### config.mk
export PLATFORM = asap7
export DESIGN_NAME = led_flow_sequencer_flat
export DESIGN_NICKNAME = d
export VERILOG_FILES = /design/src/rtl/led_flow_if.sv /design/src/rtl/led_flow_sequencer.sv /design/src/flat_wrapper.sv
export SDC_FILE = /design/constraint.sdc
export NUM_CORES = 1
export LEC_CHECK = 0
export ABC_CLOCK_PERIOD_IN_PS = 370
export BUFFER_PORTS_ARGS = -buffer_cell BUFx2_ASAP7_75t_R
export CELL_PAD_IN_SITES_DETAIL_PLACEMENT = 1
export CELL_PAD_IN_SITES_GLOBAL_PLACEMENT = 1
export CORE_MARGIN = 2.5
export CORE_UTILIZATION = 25
export CORNER = BC
export DETAILED_ROUTE_END_ITERATION = 8
export GPL_ROUTABILITY_DRIVEN = 0
export GPL_TIMING_DRIVEN = 0
export HOLD_SLACK_MARGIN = 12.0
export PLACE_DENSITY = 0.55
export RECOVER_POWER = 100
export SETUP_SLACK_MARGIN = 10.0
export SKIP_LAST_GASP = 1
export SYNTH_ARGS = -nofsm -noshare
export SYNTH_HDL_FRONTEND = slang
export SYNTH_SLANG_ARGS = --single-unit
### constraint.sdc
# times in ps, capacitances in fF
create_clock -name clk -period 370 [get_ports clk]
set_input_delay 55.5 -clock clk [delete_from_list [all_inputs] [get_ports clk]]
set_output_delay 55.5 -clock clk [all_outputs]
set_load 1 [all_outputs]
### src/rtl/led_flow_if.sv
// Control and display signals between the LED flow sequencer and its host.
// The host drives the level controls and step_req; the sequencer drives the registered LED outputs.
interface led_flow_if;
  logic       enable;
  logic       dir;
  logic       bounce_en;
  logic       step_req;
  logic [7:0] led_select;
  logic       step_pulse;
  logic       wrap_pulse;

  modport master (
    output enable, dir, bounce_en, step_req,
    input  led_select, step_pulse, wrap_pulse
  );

  modport slave (
    input  enable, dir, bounce_en, step_req,
    output led_select, step_pulse, wrap_pulse
  );
endinterface

### src/rtl/led_flow_sequencer.sv
// Moves a one-hot LED head around 8 positions, stepping once per divider period while running,
// or once per step_req while idle. Supports wrap-around or ping-pong at the ends.
module led_flow_sequencer #(
  parameter logic [23:0] DIV_MAX = 24'd5_999_999
) (
  input  logic        clk,
  input  logic        rst_n,
  led_flow_if.slave   bus,
  output logic [1:0]  o_dbg_state
);

  typedef enum logic [1:0] {
    S_IDLE = 2'd0,
    S_FWD  = 2'd1,
    S_REV  = 2'd2
  } state_t;

  state_t      r_state;
  state_t      w_state_nxt;
  logic [2:0]  r_pos;
  logic [2:0]  w_pos_nxt;
  logic [23:0] r_cnt;
  logic [23:0] w_cnt_nxt;
  logic [7:0]  r_led;
  logic        r_step_pulse;
  logic        r_wrap_pulse;
  logic        w_tick;
  logic        w_step_en;
  logic        w_step_fwd;
  logic        w_wrap;

  assign w_tick = (r_cnt == DIV_MAX);

  always_comb begin
    w_state_nxt = r_state;
    w_cnt_nxt   = r_cnt;
    w_step_en   = 1'b0;
    w_step_fwd  = 1'b1;
    w_pos_nxt   = r_pos;
    w_wrap      = 1'b0;

    case (r_state)
      S_IDLE: begin
        w_cnt_nxt = 24'd0;
        if (bus.enable) begin
          w_state_nxt = bus.dir ? S_REV : S_FWD;
        end else if (bus.step_req) begin
          w_step_en  = 1'b1;
          w_step_fwd = !bus.dir;
        end
      end
      S_FWD, S_REV: begin
        // Dropping enable wins over a coincident tick: no step on the way to IDLE.
        if (!bus.enable) begin
          w_state_nxt = S_IDLE;
          w_cnt_nxt   = 24'd0;
        end else if (w_tick) begin
          w_cnt_nxt  = 24'd0;
          w_step_en  = 1'b1;
          w_step_fwd = bus.bounce_en ? (r_state == S_FWD) : !bus.dir;
        end else begin
          w_cnt_nxt = r_cnt + 24'd1;
        end
      end
      default: begin
        w_state_nxt = S_IDLE;
        w_cnt_nxt   = 24'd0;
      end
    endcase

    if (w_step_en) begin
      if (w_step_fwd) begin
        if (r_pos == 3'd7) begin
          w_wrap    = 1'b1;
          w_pos_nxt = bus.bounce_en ? 3'd6 : 3'd0;
        end else begin
          w_pos_nxt = r_pos + 3'd1;
        end
      end else begin
        if (r_pos == 3'd0) begin
          w_wrap    = 1'b1;
          w_pos_nxt = bus.bounce_en ? 3'd1 : 3'd7;
        end else begin
          w_pos_nxt = r_pos - 3'd1;
        end
      end
    end

    // A manual step in IDLE never changes state, so bounce reversal is only remembered while running.
    if (w_step_en && (r_state != S_IDLE)) begin
      if (bus.bounce_en) begin
        if (w_wrap) begin
          w_state_nxt = w_step_fwd ? S_REV : S_FWD;
        end
      end else begin
        w_state_nxt = w_step_fwd ? S_FWD : S_REV;
      end
    end
  end

  always_ff @(posedge clk or negedge rst_n) begin
    if (!rst_n) begin
      r_state      <= S_IDLE;
      r_pos        <= 3'd0;
      r_cnt        <= 24'd0;
      r_led        <= 8'h01;
      r_step_pulse <= 1'b0;
      r_wrap_pulse <= 1'b0;
    end else begin
      r_state      <= w_state_nxt;
      r_pos        <= w_pos_nxt;
      r_cnt        <= w_cnt_nxt;
      r_led        <= 8'h01 << w_pos_nxt;
      r_step_pulse <= w_step_en;
      r_wrap_pulse <= w_wrap;
    end
  end

  assign bus.led_select = r_led;
  assign bus.step_pulse = r_step_pulse;
  assign bus.wrap_pulse = r_wrap_pulse;
  assign o_dbg_state    = r_state;

endmodule

### src/flat_wrapper.sv
// flat-port wrapper written by rule: the top's interface ports become plain ports
module led_flow_sequencer_flat 
#(
  parameter logic [23:0] DIV_MAX = 24'd5_999_999
)
  (clk, rst_n, o_dbg_state, bus_enable, bus_dir, bus_bounce_en, bus_step_req, bus_led_select, bus_step_pulse, bus_wrap_pulse);
  led_flow_if bus_i ();
  input  logic clk;
  input  logic rst_n;
  output logic [1:0] o_dbg_state;
  input wire logic [$bits(bus_i.enable)-1:0] bus_enable;
  input wire logic [$bits(bus_i.dir)-1:0] bus_dir;
  input wire logic [$bits(bus_i.bounce_en)-1:0] bus_bounce_en;
  input wire logic [$bits(bus_i.step_req)-1:0] bus_step_req;
  output wire logic [$bits(bus_i.led_select)-1:0] bus_led_select;
  output wire logic [$bits(bus_i.step_pulse)-1:0] bus_step_pulse;
  output wire logic [$bits(bus_i.wrap_pulse)-1:0] bus_wrap_pulse;
  assign bus_i.enable = bus_enable;
  assign bus_i.dir = bus_dir;
  assign bus_i.bounce_en = bus_bounce_en;
  assign bus_i.step_req = bus_step_req;
  assign bus_led_select = bus_i.led_select;
  assign bus_step_pulse = bus_i.step_pulse;
  assign bus_wrap_pulse = bus_i.wrap_pulse;
  led_flow_sequencer #(.DIV_MAX(DIV_MAX)) u_core (.clk(clk), .rst_n(rst_n), .bus(bus_i), .o_dbg_state(o_dbg_state));
endmodule
### asap7_excerpts/config.mk
# Some lines of asap7/config.mk
# The design's config.mk overrides what is set with ?=.
export DONT_USE_CELLS          = *x1p*_ASAP7* *xp*_ASAP7*
export DONT_USE_CELLS          += SDF* ICG*
export MIN_ROUTING_LAYER       ?= M2
export MIN_CLK_ROUTING_LAYER   ?= M4
export MAX_ROUTING_LAYER       ?= M7
### asap7_excerpts/tech.lef
# Some lines of asap7/lef/asap7_tech_1x_201209.lef
LAYER M2
  TYPE ROUTING ;
  DIRECTION HORIZONTAL ;
  WIDTH 0.018 ;
  PITCH 0.045 0.036 ;
END M2
LAYER M3
  TYPE ROUTING ;
  DIRECTION VERTICAL ;
  PITCH 0.036 ;
  WIDTH 0.018 ;
END M3
LAYER M4
  TYPE ROUTING ;
  DIRECTION HORIZONTAL ;
  PITCH 0.048 ;
  WIDTH 0.024 ;
END M4
LAYER M5
  TYPE ROUTING ;
  DIRECTION VERTICAL ;
  PITCH 0.048 ;
  WIDTH 0.024 ;
END M5
LAYER M6
  TYPE ROUTING ;
  DIRECTION HORIZONTAL ;
  PITCH 0.064 ;
  WIDTH 0.032 ;
END M6
LAYER M7
  TYPE ROUTING ;
  DIRECTION VERTICAL ;
  PITCH 0.064 ;
  WIDTH 0.032 ;
  TYPE ROUTING ;
  DIRECTION VERTICAL ;
END M7
# Some lines of asap7/lef/asap7sc7p5t_28_R_1x_220121a.lef
SITE asap7sc7p5t
  CLASS CORE ;
  SIZE 0.054 BY 0.270 ;
END asap7sc7p5t
### asap7_excerpts/setRC.tcl
# Some lines of asap7/setRC.tcl
# kohm/um and fF/um, for estimates until the routed wires are extracted.
set_layer_rc -layer M2 -resistance 4.62311E-02 -capacitance 1.84542E-01
set_layer_rc -layer M3 -resistance 3.63251E-02 -capacitance 1.53955E-01
set_layer_rc -layer M4 -resistance 2.03083E-02 -capacitance 1.89434E-01
set_layer_rc -layer M5 -resistance 1.93005E-02 -capacitance 1.71593E-01
set_layer_rc -layer M6 -resistance 1.18619E-02 -capacitance 1.76146E-01
set_layer_rc -layer M7 -resistance 1.25311E-02 -capacitance 1.47030E-01
set_wire_rc -signal -resistance 3.23151E-02 -capacitance 1.73323E-01
set_wire_rc -clock -resistance 5.13971E-02 -capacitance 1.44549E-01
### asap7_excerpts/cells.lib
/* An excerpt, not the whole library; the values are those that the flow read. It holds, for a
   selection of cell families, the type with the most total area after synthesis of run 1. Some
   cells of the worst setup path after synthesis of run 1 are included. Delay tables are given for
   some arcs of that path. Units and nominal conditions, the same in each file, are given once.
   Other cells, attributes and tables are omitted. */
/* asap7/lib/NLDM/asap7sc7p5t_INVBUF_RVT_FF_nldm_220122.lib.gz */
library (asap7sc7p5t_INVBUF_RVT_FF_nldm_211120) {
  delay_model : table_lookup;
  capacitive_load_unit (1,ff);
  leakage_power_unit : "1pW";
  time_unit : "1ps";
  voltage_unit : "1V";
  input_threshold_pct_fall : 50;
  input_threshold_pct_rise : 50;
  nom_temperature : 0;
  nom_voltage : 0.77;
  output_threshold_pct_fall : 50;
  output_threshold_pct_rise : 50;
  slew_lower_threshold_pct_fall : 10;
  slew_lower_threshold_pct_rise : 10;
  slew_upper_threshold_pct_fall : 90;
  slew_upper_threshold_pct_rise : 90;
  operating_conditions (PVT_0P77V_0C) {
    process : 1;
    temperature : 0;
    voltage : 0.77;
  }
  lu_table_template (delay_template_7x7_x1) {
    variable_1 : input_net_transition;
    variable_2 : total_output_net_capacitance;
  }
  cell (INVx1_ASAP7_75t_R) {
    area : 0.04374;
    leakage_power () {
      value : 32.6162;
    }
    pin (Y) {
      direction : output;
      function : "!A";
      max_capacitance : 46.08;
    }
    pin (A) {
      direction : input;
      capacitance : 0.683716;
    }
  }
  cell (INVx5_ASAP7_75t_R) {
    area : 0.10206;
    pin (Y) {
      direction : output;
      function : "!A";
      max_capacitance : 184.32;
      timing () {
        related_pin : "A";
        timing_sense : negative_unate;
        timing_type : combinational;
        cell_rise (delay_template_7x7_x1) {
          index_1 ("5, 10, 20, 40, 80, 160, 320");
          index_2 ("2.88, 5.76, 11.52, 23.04, 46.08, 92.16, 184.32");
          values ( \
            "4.66341, 6.25112, 9.39835, 15.57, 27.9205, 52.5381, 101.83", \
            "5.95016, 7.91316, 11.0604, 17.2807, 29.599, 54.2044, 103.497", \
            "7.76345, 10.3755, 14.3689, 20.7439, 32.9083, 57.5818, 106.967", \
            "10.2751, 13.7184, 19.1328, 27.262, 40.0194, 64.739, 113.874", \
            "13.8298, 18.3732, 25.7223, 36.6503, 53.0296, 78.6271, 127.775", \
            "19.0546, 25.2255, 34.7286, 49.5907, 71.4266, 104.524, 155.611", \
            "26.9671, 35.004, 47.7473, 67.4815, 96.847, 141.231, 207.627" \
          );
        }
      }
    }
    pin (A) {
      direction : input;
      capacitance : 3.22842;
    }
  }
}
/* asap7/lib/NLDM/asap7sc7p5t_SIMPLE_RVT_FF_nldm_211120.lib.gz */
library (asap7sc7p5t_SIMPLE_RVT_FF_nldm_250407) {
  lu_table_template (delay_template_7x7) {
    variable_1 : input_net_transition;
    variable_2 : total_output_net_capacitance;
  }
  cell (AND3x1_ASAP7_75t_R) {
    area : 0.08748;
    cell_leakage_power : 64.4823;
    leakage_power () {
      value : 64.4823;
    }
    pin (Y) {
      direction : output;
      function : "(A * B * C)";
      max_capacitance : 46.08;
    }
    pin (A) {
      direction : input;
      capacitance : 0.653322;
    }
    pin (B) {
      direction : input;
      capacitance : 0.612447;
    }
    pin (C) {
      direction : input;
      capacitance : 0.645417;
    }
  }
  cell (NAND2x1_ASAP7_75t_R) {
    area : 0.08748;
    cell_leakage_power : 73.0228;
    leakage_power () {
      value : 73.0228;
    }
    pin (Y) {
      direction : output;
      function : "(!A) + (!B)";
      max_capacitance : 46.08;
    }
    pin (A) {
      direction : input;
      capacitance : 1.07898;
    }
    pin (B) {
      direction : input;
      capacitance : 1.08055;
    }
  }
  cell (OR3x1_ASAP7_75t_R) {
    area : 0.08748;
    cell_leakage_power : 72.8067;
    leakage_power () {
      value : 72.8067;
    }
    pin (Y) {
      direction : output;
      function : "(A) + (B) + (C)";
      max_capacitance : 46.08;
    }
    pin (A) {
      direction : input;
      capacitance : 0.653695;
    }
    pin (B) {
      direction : input;
      capacitance : 0.613187;
    }
    pin (C) {
      direction : input;
      capacitance : 0.646268;
    }
  }
  cell (OR4x2_ASAP7_75t_R) {
    area : 0.11664;
    pin (Y) {
      direction : output;
      function : "(A) + (B) + (C) + (D)";
      max_capacitance : 92.16;
      timing () {
        related_pin : "D";
        timing_sense : positive_unate;
        timing_type : combinational;
        cell_fall (delay_template_7x7) {
          index_1 ("5, 10, 20, 40, 80, 160, 320");
          index_2 ("1.44, 2.88, 5.76, 11.52, 23.04, 46.08, 92.16");
          values ( \
            "31.6042, 34.883, 40.1276, 48.715, 63.5289, 91.0191, 144.699", \
            "32.4115, 35.6892, 40.9294, 49.5161, 64.3388, 91.8198, 145.517", \
            "33.878, 37.1541, 42.398, 50.9912, 65.8296, 93.2851, 147.001", \
            "36.5125, 39.7872, 45.0362, 53.6431, 68.4778, 95.9595, 149.639", \
            "40.348, 43.728, 49.1391, 57.9138, 72.9152, 100.441, 154.157", \
            "46.912, 50.4229, 55.989, 64.9699, 80.2001, 108.002, 161.838", \
            "59.0881, 62.8772, 68.7907, 78.2543, 93.878, 121.819, 175.719" \
          );
        }
      }
    }
    pin (A) {
      direction : input;
      capacitance : 0.656953;
    }
    pin (B) {
      direction : input;
      capacitance : 0.61397;
    }
    pin (C) {
      direction : input;
      capacitance : 0.611683;
    }
    pin (D) {
      direction : input;
      capacitance : 0.629715;
    }
  }
}
/* asap7/lib/NLDM/asap7sc7p5t_SEQ_RVT_FF_nldm_220123.lib */
library (asap7sc7p5t_SEQ_RVT_FF_nldm_220123) {
  cell (DFFASRHQNx1_ASAP7_75t_R) {
    area : 0.37908;
    leakage_power () {
      value : 190.671;
    }
    pin (QN) {
      direction : output;
      function : "IQN";
      max_capacitance : 46.08;
    }
    pin (CLK) {
      direction : input;
      capacitance : 0.503152;
    }
    pin (D) {
      direction : input;
      capacitance : 0.623429;
    }
    pin (RESETN) {
      direction : input;
      capacitance : 0.802909;
    }
    pin (SETN) {
      direction : input;
      capacitance : 1.16446;
    }
    ff (IQN,IQNN) {
      clear : "!SETN";
      clocked_on : "CLK";
      next_state : "!D";
      preset : "!RESETN";
    }
  }
}
# Use of the excerpt's cells after synthesis of run 1
# synth_cell_usage
cell_type	count	total_area_um2
DFFASRHQNx1	39	14.784
AND3x1	29	2.537
NAND2x1	16	1.400
OR3x1	14	1.225
INVx1	27	1.181
OR4x2	2	0.233
INVx5	1	0.102
types not in the excerpt (25)	86	9.652
total	214	31.114

# Slew, load and delay along the worst setup path after synthesis of run 1
# OpenSTA, ideal clock, no wires.
# synth_launch
kind	register to register
launch_clock_arrival_ps	0.0
# synth_path_arcs
cell_type	arc	edge_in_out	input_transition_ps	load_fF	arc_delay_ps
DFFASRHQNx1	CLK -> QN	rise -> fall	0.0	4.64	51.1
OR4x2	D -> Y	fall -> fall	35.2	3.40	40.1
OR2x2	A -> Y	fall -> fall	17.4	2.27	20.9
OR5x1	C -> Y	fall -> fall	10.1	3.36	40.5
OA211x2	C -> Y	fall -> fall	24.9	2.73	36.3
AND5x1	E -> Y	fall -> fall	14.6	0.53	20.0
AO221x2	C -> Y	fall -> fall	6.0	5.84	33.6
INVx5	A -> Y	fall -> rise	21.5	3.24	8.3
AND3x2	A -> Y	rise -> rise	9.6	0.62	19.3
# synth_capture
arrival_ps	270.1
required_ps	355.2
path_slack_ps	85.1

==> results.json, run 1 <==
{
  "pin_count": 18,
  "r2r-start": "u_core.r_cnt[0]$_DFF_PN0_",
  "port_buffers": 17,
  "p_seq_share_pct": 37.9,
  "synthCells": 214,
  "ys_warn_count": 1,
  "final_cell_mix": "39 x DFFASRHQNx1, 39 x TIEHIx1, 29 x AND3x1, 28 x INVx1, 19 x BUFx2",
  "grt_usage_pct": 2.92,
  "clockBufferDepth": 2,
  "status": "finished, final reports clean",
  "clock_latency_ps": 43,
  "diodes": 0,
  "antenna_left": 0,
  "drt_iter0_markers": 56,
  "internal-power_mw": 0.233,
  "ff2ff_setup_slack_ps": 61,
  "worst-slew-pin-transition_ps": 144,
  "arrival_ps": 338,
  "hold_path_class": "primary input to asynchronous set/reset pin",
  "finClkSkew_ps": 2.83,
  "start_kind": "register",
  "drc": 0,
  "ys_seq_area_share_pct": 47.5,
  "synth-seq-cells": 39,
  "clkTransAtPathRegs_ps": 20,
  "start_util_pct": 26.0,
  "path_max_fanout": 6,
  "fin_tns_setup_ps": 0,
  "vias": 2148,
  "crit_path_end_kind": "register",
  "tritoncts": "done",
  "clock_sinks": 39,
  "drv_slew": 0,
  "clockPowerShare_pct": 30.0,
  "rsz0062_at_grt": "no",
  "wl_per_cell_um": 1.72,
  "die-area_um2": 261,
  "syn_area_per_cell_um2": 0.145,
  "power_density_mw_per_mm2": 10200,
  "nets": 282,
  "die_w_um": 16.2,
  "setup_viol": 0,
  "post_drt_via_cell_ratio": 6.02,
  "drive_above_1_share_pct": 24.9,
  "htreeDepth": 2,
  "cts_setup_buffers": 0,
  "core_area_um2": 120,
  "dp_hpwl_um": 469,
  "cts-root-buf": "BUFx4",
  "fillCellCount": 691,
  "cp.required_ps": 399,
  "hold_ws_ps": 26.1,
  "power.leakage_nw": 16.4,
  "r2r_cells": 8,
  "fin_crit_ps": 309,
  "die_h_um": 16.2,
  "peakVddDrop_mv": 3.73,
  "grt_start_max_net_pins": 40,
  "fmax_mhz": 3230,
  "syn-cell-area_um2": 31.1,
  "grt_pass1_wl_um": 1020,
  "first_global_vias": 2116,
  "syn_to_final_growth_pct": 19.7,
  "switching_share_pct": 38.4,
  "drt_first_pass_iters": 3,
  "cts_buffers": 5,
  "post-route-period-util_pct": 83.5,
  "critical_path_class": "register to register",
  "p_switching_mw": 0.145,
  "wl_um": 614,
  "grt_remaining_overflow": 0,
  "drv_cap": 0,
  "maxSlewHeadroom_pct": 55.1,
  "cts_resized": 0,
  "rows": 40,
  "hold_viol": 0,
  "r2r_end": "u_core.bus.led_select[7]$_DFF_PN0_",
  "synth_cell_types": 32,
  "hold_buffers": 0,
  "combPwrFrac_pct": 32.1
}
==> cell type report <==
type	instances	area (um^2)	area share [%]
sequential	39	14.8	39.7
multi-input combinational	143	14.8	39.7
tap	80	2.33	6.26
tie	39	1.71	4.58
inverter	29	1.33	3.56
timing repair buffer	17	1.24	3.33
clock buffer	6	0.744	2.00
clock inverter	2	0.175	0.470
buffer	2	0.146	0.392
==> power by group through the flow <==
stage	clock network (mW)	logic, mW	registers (mW)
2_1_floorplan	0	0.0967	0.144
5_1_grt	0.121	0.129	0.145
3_5_place_dp	0	0.124	0.147
4_1_cts	0.116	0.124	0.143
6_report	0.114	0.121	0.143
3_3_place_gp	0	0.124	0.147
==> worst max path at each step <==
stage	start	endpoint	slack [ps]	cells past startpoint
4_1_cts	u_core.r_cnt[0]$_DFF_PN0_	u_core.r_cnt[22]$_DFF_PN0_	66	8
5_1_grt	u_core.r_cnt[0]$_DFF_PN0_	u_core.bus.led_select[7]$_DFF_PN0_	52	8
3_5_place_dp	u_core.r_cnt[0]$_DFF_PN0_	u_core.r_cnt[22]$_DFF_PN0_	69	8
3_3_place_gp	u_core.r_cnt[0]$_DFF_PN0_	u_core.r_cnt[22]$_DFF_PN0_	69	8
6_report	u_core.r_cnt[0]$_DFF_PN0_	u_core.bus.led_select[7]$_DFF_PN0_	61	8
2_1_floorplan	u_core.r_cnt[0]$_DFF_PN0_	u_core.bus.led_select[4]$_DFF_PN0_	85	8
==> cell usage after synthesis (all sizes together) <==
library cell  number  area share (%)
DFFASRHQN         39              48
AND3              33             9.5
INV               29             4.3
NAND2             16             4.5
OR3               15             4.4
AND2              11             3.1
OR4                9             3.0
OAI21              7             2.6
OA211              6             2.2
OR5                6             2.2
AND5               5             1.9
AO21               5             1.4
XNOR2              5             2.6
OR2                4             1.1
XOR2               4             2.1
AOI21              3             1.1
NOR2               3            0.84
OA21               3            0.98
BUF                2            0.47
NAND3              2             1.0
AND4               1            0.33
AO221              1            0.52
AOI221             1            0.66
AOI22              1            0.47
NOR3               1            0.52
OA22               1            0.47
TIEHI              1            0.14
==> layer usage <==
layer  vias up  routed length (um)  global-route usage (%)
M3          63                 309                    5.94
M6           0                   0                       0
M2        1235                 260                    6.48
M4          12                  29                   0.816
M5           0                  15                   0.860
M7           -                   0                       0
M1         838                   -                       -
==> state kept, by name (all words and copies together), names as in the netlist <==
signal / flops
u_core.bus.led_select: 8
u_core.bus.wrap_pulse: 1
u_core.bus.step_pulse: 1
u_core.r_cnt: 24
u_core.o_dbg_state: 2
u_core.r_pos: 3
==> through the flow <==
stage / power [mW] / area (um^2) / utilization, % / instances / worst slack, ps
finish: 0.378 / 37.2 / 31.1 / 357 / 60.9
global route: 0.395 / 37.2 / 31.1 / 357 / 52.0
CTS: 0.384 / 37.3 / 31.2 / 357 / 65.5
detailed placement: 0.271 / 36.3 / 30.4 / 349 / 68.9
global placement: 0.271 / 36.3 / 30.4 / 349 / 69.1
floorplan: 0.241 / 32.8 / - / 252 / 85.1
==> worst max-delay path: stages, from the launching register on <==
cell and delay [ps]:
DFFASRHQNx1 58, OR4x2 42, OR2x2 22, OR5x1 42
OA211x2 39, AND5x1 21, AO221x1 37, INVx5 11
AND3x2 21
==> cell families (layout without fill, tap and decap cells) <==
| group | count (synthesis) | in the layout | share of synthesized area, % |
|---|---|---|---|
| other cells | 1 | 39 | 0.141 |
| compound gates | 28 | 28 | 10.5 |
| simple gates | 106 | 106 | 32.4 |
| xor+xnor | 9 | 9 | 4.64 |
| buf+inv | 31 | 56 | 4.78 |
| flops | 39 | 39 | 47.5 |
Note: power is estimated with default switching activity, not from simulation.
==> inputs of run 2 (changes only) <==
Settings changed: ABC_AREA from default to 1, ABC_CLOCK_PERIOD_IN_PS 370 to 310, PLACE_DENSITY 0.55 to 0.56.
Clock period 370 ps to 310 ps, I/O delays scaled along.
==> run 2 against run 1 <==
  * Routed wire length decreased by 1.1%
  * Non-clock buffer count increased by 1
  * Synthesized cell count increased by 19%
==> results.json, run 2 <==
{
  "status": "finished, final reports clean",
  "cts_setup_buffers": 0,
  "worst-slew-pin-transition_ps": 128,
  "finClkSkew_ps": 3.48,
  "die_h_um": 16.7,
  "synth_ff_type": "DFFASRHQNx1",
  "synth_top_cell_area_share_pct": 43.3,
  "syn_to_final_growth_pct": 17.3,
  "wl_per_cell_um": 1.51,
  "crit_family": "simple AND/OR/NAND/NOR gates",
  "drv_slew": 0,
  "fillCellCount": 766,
  "die-area_um2": 278,
  "post_drt_via_cell_ratio": 5.38,
  "core_area_um2": 132,
  "grt_start_max_net_pins": 40,
  "clock_latency_ps": 43,
  "r2r_cells": 11,
  "drc": 0,
  "nets": 322,
  "dr_wl_m3_um": 310,
  "cp.depth": 11,
  "crit_chain": "NOR2x2 > NAND2x1 > INVx1 > NAND3x1 > NOR2x2 > AOI21x1 > NOR2x1 > AO21x1 > OAI21x1 > INVx1 > NOR2x1",
  "largest_register": "u_core.r_cnt",
  "yosysTopAreaCell": "DFFASRHQNx1",
  "post-place-ws_ps": 52.5,
  "power.leakage_nw": 17.3,
  "wl_m2_um": 248,
  "largest_register_ffs": 24,
  "fin_tns_setup_ps": 0,
  "fin_total_pwr_mw": 0.490,
  "arrival_ps": 308,
  "dpl.cell_count": 393,
  "cp_slowest_cell": "DFFASRHQNx1",
  "synth_compound_area_share_pct": 11.6,
  "crit_end": "u_core.bus.led_select[4]$_DFF_PN0_",
  "synth_comb_area_leader": "simple AND/OR/NAND/NOR gates",
  "synth-seq-cells": 39,
  "synth_common_cells": "43 x INVx1, 39 x DFFASRHQNx1, 32 x NOR2x1",
  "first_global_vias": 2136,
  "hold_buffers": 0,
  "fin_crit_ps": 278,
  "synth.area.top_cells": "DFFASRHQNx1 43%, NOR2x1 8.2%, NAND2x1 7.9%",
  "start_util_pct": 25.9,
  "synth-adder-area-share_pct": 0,
  "r2r_end": "u_core.bus.led_select[4]$_DFF_PN0_",
  "min_from": "bus_bounce_en",
  "cts-root-buf": "BUFx4",
  "r2r-start": "u_core.r_cnt[0]$_DFF_PN0_",
  "post-route-period-util_pct": 89.8,
  "antenna_left": 0,
  "peakVddDrop_mv": 2.62,
  "hold_path_depth": 3,
  "critical_path_class": "register to register",
  "htreeDepth": 2,
  "synthSimpleGateAreaFrac_pct": 36.3,
  "mostFrequentLayoutCell": "INVx1",
  "syn_area_per_cell_um2": 0.134,
  "rows": 42,
  "grt_remaining_overflow": 0,
  "clockBufferDepth": 2,
  "cp-startpoint": "u_core.r_cnt[0]$_DFF_PN0_",
  "synthCells": 255,
  "clock_sinks": 39,
  "m4_length_um": 34,
  "cts_buffers": 5,
  "synth_cell_types": 27,
  "wl_um": 607,
  "ys_warn_count": 1,
  "tritoncts": "done",
  "fmax_mhz": 3590,
  "maxSlewHeadroom_pct": 59.9,
  "crit_path_end_kind": "register",
  "top_layer": "M5",
  "final_cell_mix": "48 x INVx1, 39 x DFFASRHQNx1, 39 x TIEHIx1, 34 x NAND2x1, 32 x NOR2x1",
  "clkTransAtPathRegs_ps": 20,
  "drt_first_pass_iters": 2,
  "cp.required_ps": 339,
  "rsz0062_at_grt": "no",
  "hold_viol": 0,
  "path_buf_inv": 2,
  "cts_resized": 0,
  "vias": 2157,
  "grt_usage_pct": 2.73,
  "setup_viol": 0,
  "hold_path_class": "primary input to register",
  "drv_cap": 0,
  "diodes": 0,
  "final_cells": 401,
  "die_w_um": 16.7,
  "dp_hpwl_um": 477,
  "timing.final.ws_setup_ps": 31.6,
  "syn-cell-area_um2": 34.1,
  "yosysMostFrequentCell": "INVx1",
  "port_buffers": 16,
  "synth-xor-area-share_pct": 0.982,
  "power_density_mw_per_mm2": 12200,
  "ys_seq_area_share_pct": 43.3,
  "worst_path_largest_cell_delay_ps": 55,
  "path_max_fanout": 7,
  "drive_above_1_share_pct": 18.3,
  "start_kind": "register",
  "grt_pass1_wl_um": 997,
  "drt_iter0_markers": 30,
  "ff2ff_setup_slack_ps": 32,
  "pin_count": 18,
  "async_flop_share_pct": 100
}
run 2: worst min-delay path, delay by kind of cell:
kind / cells / cell delay (ps)
buffers and inverters: 1 / 16
AOI/OAI and AO/OA: 2 / 14
run 2: per-stage QoR:
stage	area [um^2]	util, %	hold slack [ps]
4_1_cts	40.3	30.6	19.7
3_5_place_dp	39.4	29.9	43.2
3_3_place_gp	39.4	29.9	43.1
6_report	40.1	30.4	20.1
2_1_floorplan	35.8	-	20.7
5_1_grt	40.1	30.4	19.1
run 2: cell type report:
cell class	instances	area, um^2	area share, %
Buffer	4	0.365	0.910
Clock buffer	6	0.744	1.86
Clock inverter	2	0.175	0.437
Inverter	49	2.16	5.39
Multi-Input combinational cell	162	16.5	41.2
Sequential cell	39	14.8	36.9
Tap cell	84	2.45	6.12
Tie cell	39	1.71	4.26
Timing Repair Buffer	16	1.17	2.91
run 2: worst min-delay path by stage:
stage / endpoint
finish: u_core.o_dbg_state[1]$_DFF_PN0_
global route: u_core.o_dbg_state[1]$_DFF_PN0_
CTS: u_core.o_dbg_state[1]$_DFF_PN0_
detailed placement: u_core.r_cnt[20]$_DFF_PN0_
global placement: u_core.r_cnt[20]$_DFF_PN0_
floorplan: u_core.bus.led_select[0]$_DFF_PN1_
run 2: logic make-up (layout without fill, tap and decap cells):
| family | count (synthesis) | count (layout) |
|---|---|---|
| AOI/OAI and AO/OA | 36 | 36 |
| xor gates and xnor gates | 2 | 2 |
| buffers and inverters | 53 | 77 |
| other | 1 | 39 |
| and+or+nand+nor | 124 | 124 |
| DFF | 39 | 39 |
run 2: power breakdown:
part / switching, mW / internal [mW]
combinational: 0.116 / 0.0688
clock: 0.0703 / 0.0645
sequential: 0.0159 / 0.155
total: 0.202 / 0.288
run 2: layer usage:
metal | GRT usage [%] | vias to the layer above
M5 | 0.760 | 0
M1 | - | 867
M7 | 0 | -
M4 | 1.23 | 19
M2 | 5.56 | 1226
M6 | 0 | 0
M3 | 5.66 | 45
==> inputs of run 3 (changes only) <==
Settings changed: CORE_UTILIZATION 25 to 45, PLACE_DENSITY 0.56 to 0.79.
==> run 3 against run 2 <==
  * Count of clock-buffer cells in the layout stayed put
  * Worst hold slack better by 1.2 ps
  * Global-route usage is 1.3 points higher
  * Combinational power hardly changed
  * Clock power is 13% lower
  * Final cell count is 5.5% lower
  * Critical endpoint is now u_core.bus.led_select[5]$_DFF_PN0_
  * Largest cell class unchanged
==> results.json, run 3 (synthesis results as in run 2) <==
{
  "final_area_um2": 39.3,
  "crit_path_end_kind": "register",
  "timing.final.ws_setup_ps": 37.9,
  "hold_buffers": 0,
  "fillCellCount": 541,
  "core_area_um2": 72.3,
  "status": "finished, final reports clean",
  "peakVddDrop_mv": 2.78,
  "fin_crit_ps": 272,
  "arrival_ps": 300,
  "antenna_left": 0,
  "grt_usage_pct": 3.99,
  "mostFrequentLayoutCell": "INVx1",
  "rows": 31,
  "cp_slowest_cell": "DFFASRHQNx1",
  "grt_pass1_wl_um": 1010,
  "fin_util_pct": 54.4,
  "port_buffers": 16,
  "fmax_mhz": 3680,
  "largest_register": "u_core.r_cnt",
  "grt_remaining_overflow": 0,
  "critical_path_class": "register to register",
  "die_h_um": 13.7,
  "worst-slew-pin-transition_ps": 133,
  "hold_viol": 0,
  "hold_ws_ps": 21.3,
  "drt_first_pass_iters": 3,
  "tritoncts": "done",
  "fin_tns_setup_ps": 0,
  "final_cell_mix": "47 x INVx1, 39 x DFFASRHQNx1, 39 x TIEHIx1, 34 x NAND2x1, 32 x NOR2x1",
  "nets": 322,
  "drv_cap": 0,
  "die-area_um2": 188,
  "crit_family": "compound AO/OA/AOI/OAI gates",
  "htreeDepth": 2,
  "start_util_pct": 47.2,
  "grt_start_max_net_pins": 40,
  "drc": 0,
  "clkTransAtPathRegs_ps": 29,
  "clockBufferDepth": 2,
  "post-place-ws_ps": 51.8,
  "wl_per_cell_um": 1.56,
  "setup_viol": 0,
  "finClkSkew_ps": 3.96,
  "pin_count": 18,
  "maxSlewHeadroom_pct": 58.4,
  "drt_iter0_markers": 34,
  "drive_above_1_share_pct": 18.6,
  "start_kind": "register",
  "cts-root-buf": "BUFx2",
  "hold_path_class": "primary input to register",
  "rsz0062_at_grt": "no",
  "drv_slew": 0,
  "path_buf_inv": 3,
  "cp.required_ps": 337,
  "largest_register_ffs": 24,
  "clock_sinks": 39,
  "vias": 2117,
  "cts_resized": 0,
  "first_global_vias": 2208,
  "syn_to_final_growth_pct": 15.1,
  "diodes": 0,
  "power.leakage_nw": 17.2,
  "cts_setup_buffers": 0,
  "dp_hpwl_um": 474,
  "wl_um": 591,
  "die_w_um": 13.7,
  "worst_path_largest_cell_delay_ps": 57,
  "clock_latency_ps": 40,
  "cts_buffers": 5,
  "placed_area_um2": 38.8,
  "path_max_fanout": 7,
  "power_density_mw_per_mm2": 12100,
  "crit_chain": "NOR2x2 > NAND2x1 > NOR2x1 > INVx1 > OAI21x1 > INVx1 > OAI21x1 > INVx3 > NOR2x1",
  "post-route-period-util_pct": 87.8,
  "post_drt_via_cell_ratio": 5.59
}
## run 3: per-stage QoR
step | std cells | power (mW)
final | 379 | 0.477
after CTS | 379 | 0.488
after global placement | 371 | 0.368
after detailed placement | 371 | 0.372
after floorplan | 293 | 0.333
after global routing | 379 | 0.497
## run 3: cell type report
type	count	area (um^2)	area share, %
flip-flops and latches	39	14.8	37.6
clock inverters	2	0.175	0.445
repair buffers	16	1.17	2.97
plain buffers	4	0.365	0.927
multi-input cells	162	16.5	42.0
inverters	49	2.20	5.60
tie cells	39	1.71	4.34
well taps	62	1.81	4.60
clock buffers	6	0.598	1.52
## run 3: worst min-delay path, stage by stage
cell and delay, ps:
BUFx2 16, OAI21x1 7, AOI21x1 7
## run 3: power by group
part / leakage (nW) / internal (mW) / switching (mW) / total [mW]
Combinational: 12.6 / 0.0696 / 0.118 / 0.188
Sequential: 4.00 / 0.155 / 0.0165 / 0.171
Clock: 0.576 / 0.0482 / 0.0692 / 0.117
Total: 17.2 / 0.273 / 0.204 / 0.477
## run 3: final timing paths
| check | startpoint | endpoint | slack [ps] | cells after the start |
|---|---|---|---|---|
| min in group asynchronous | rst_n | u_core.r_cnt[1]$_DFF_PN0_ | 24 | 1 |
| setup reg to reg | u_core.r_cnt[0]$_DFF_PN0_ | u_core.bus.led_select[5]$_DFF_PN0_ | 38 | 9 |
| max in group asynchronous | rst_n | u_core.bus.led_select[0]$_DFF_PN1_ | 229 | 1 |
| hold / removal | bus_bounce_en | u_core.o_dbg_state[1]$_DFF_PN0_ | 21 | 3 |
| setup / recovery | u_core.r_cnt[0]$_DFF_PN0_ | u_core.bus.led_select[5]$_DFF_PN0_ | 38 | 9 |
| hold reg to reg | u_core.r_cnt[20]$_DFF_PN0_ | u_core.r_cnt[20]$_DFF_PN0_ | 43 | 1 |
## run 3: layer usage
layer | global-route usage, % | vias to the layer above | wire length (um)
M1 | - | 866 | -
M2 | 7.55 | 1183 | 207
M3 | 8.99 | 44 | 338
M4 | 1.22 | 24 | 25
M5 | 1.41 | 0 | 19
M6 | 0 | 0 | 0
M7 | 0 | - | 0
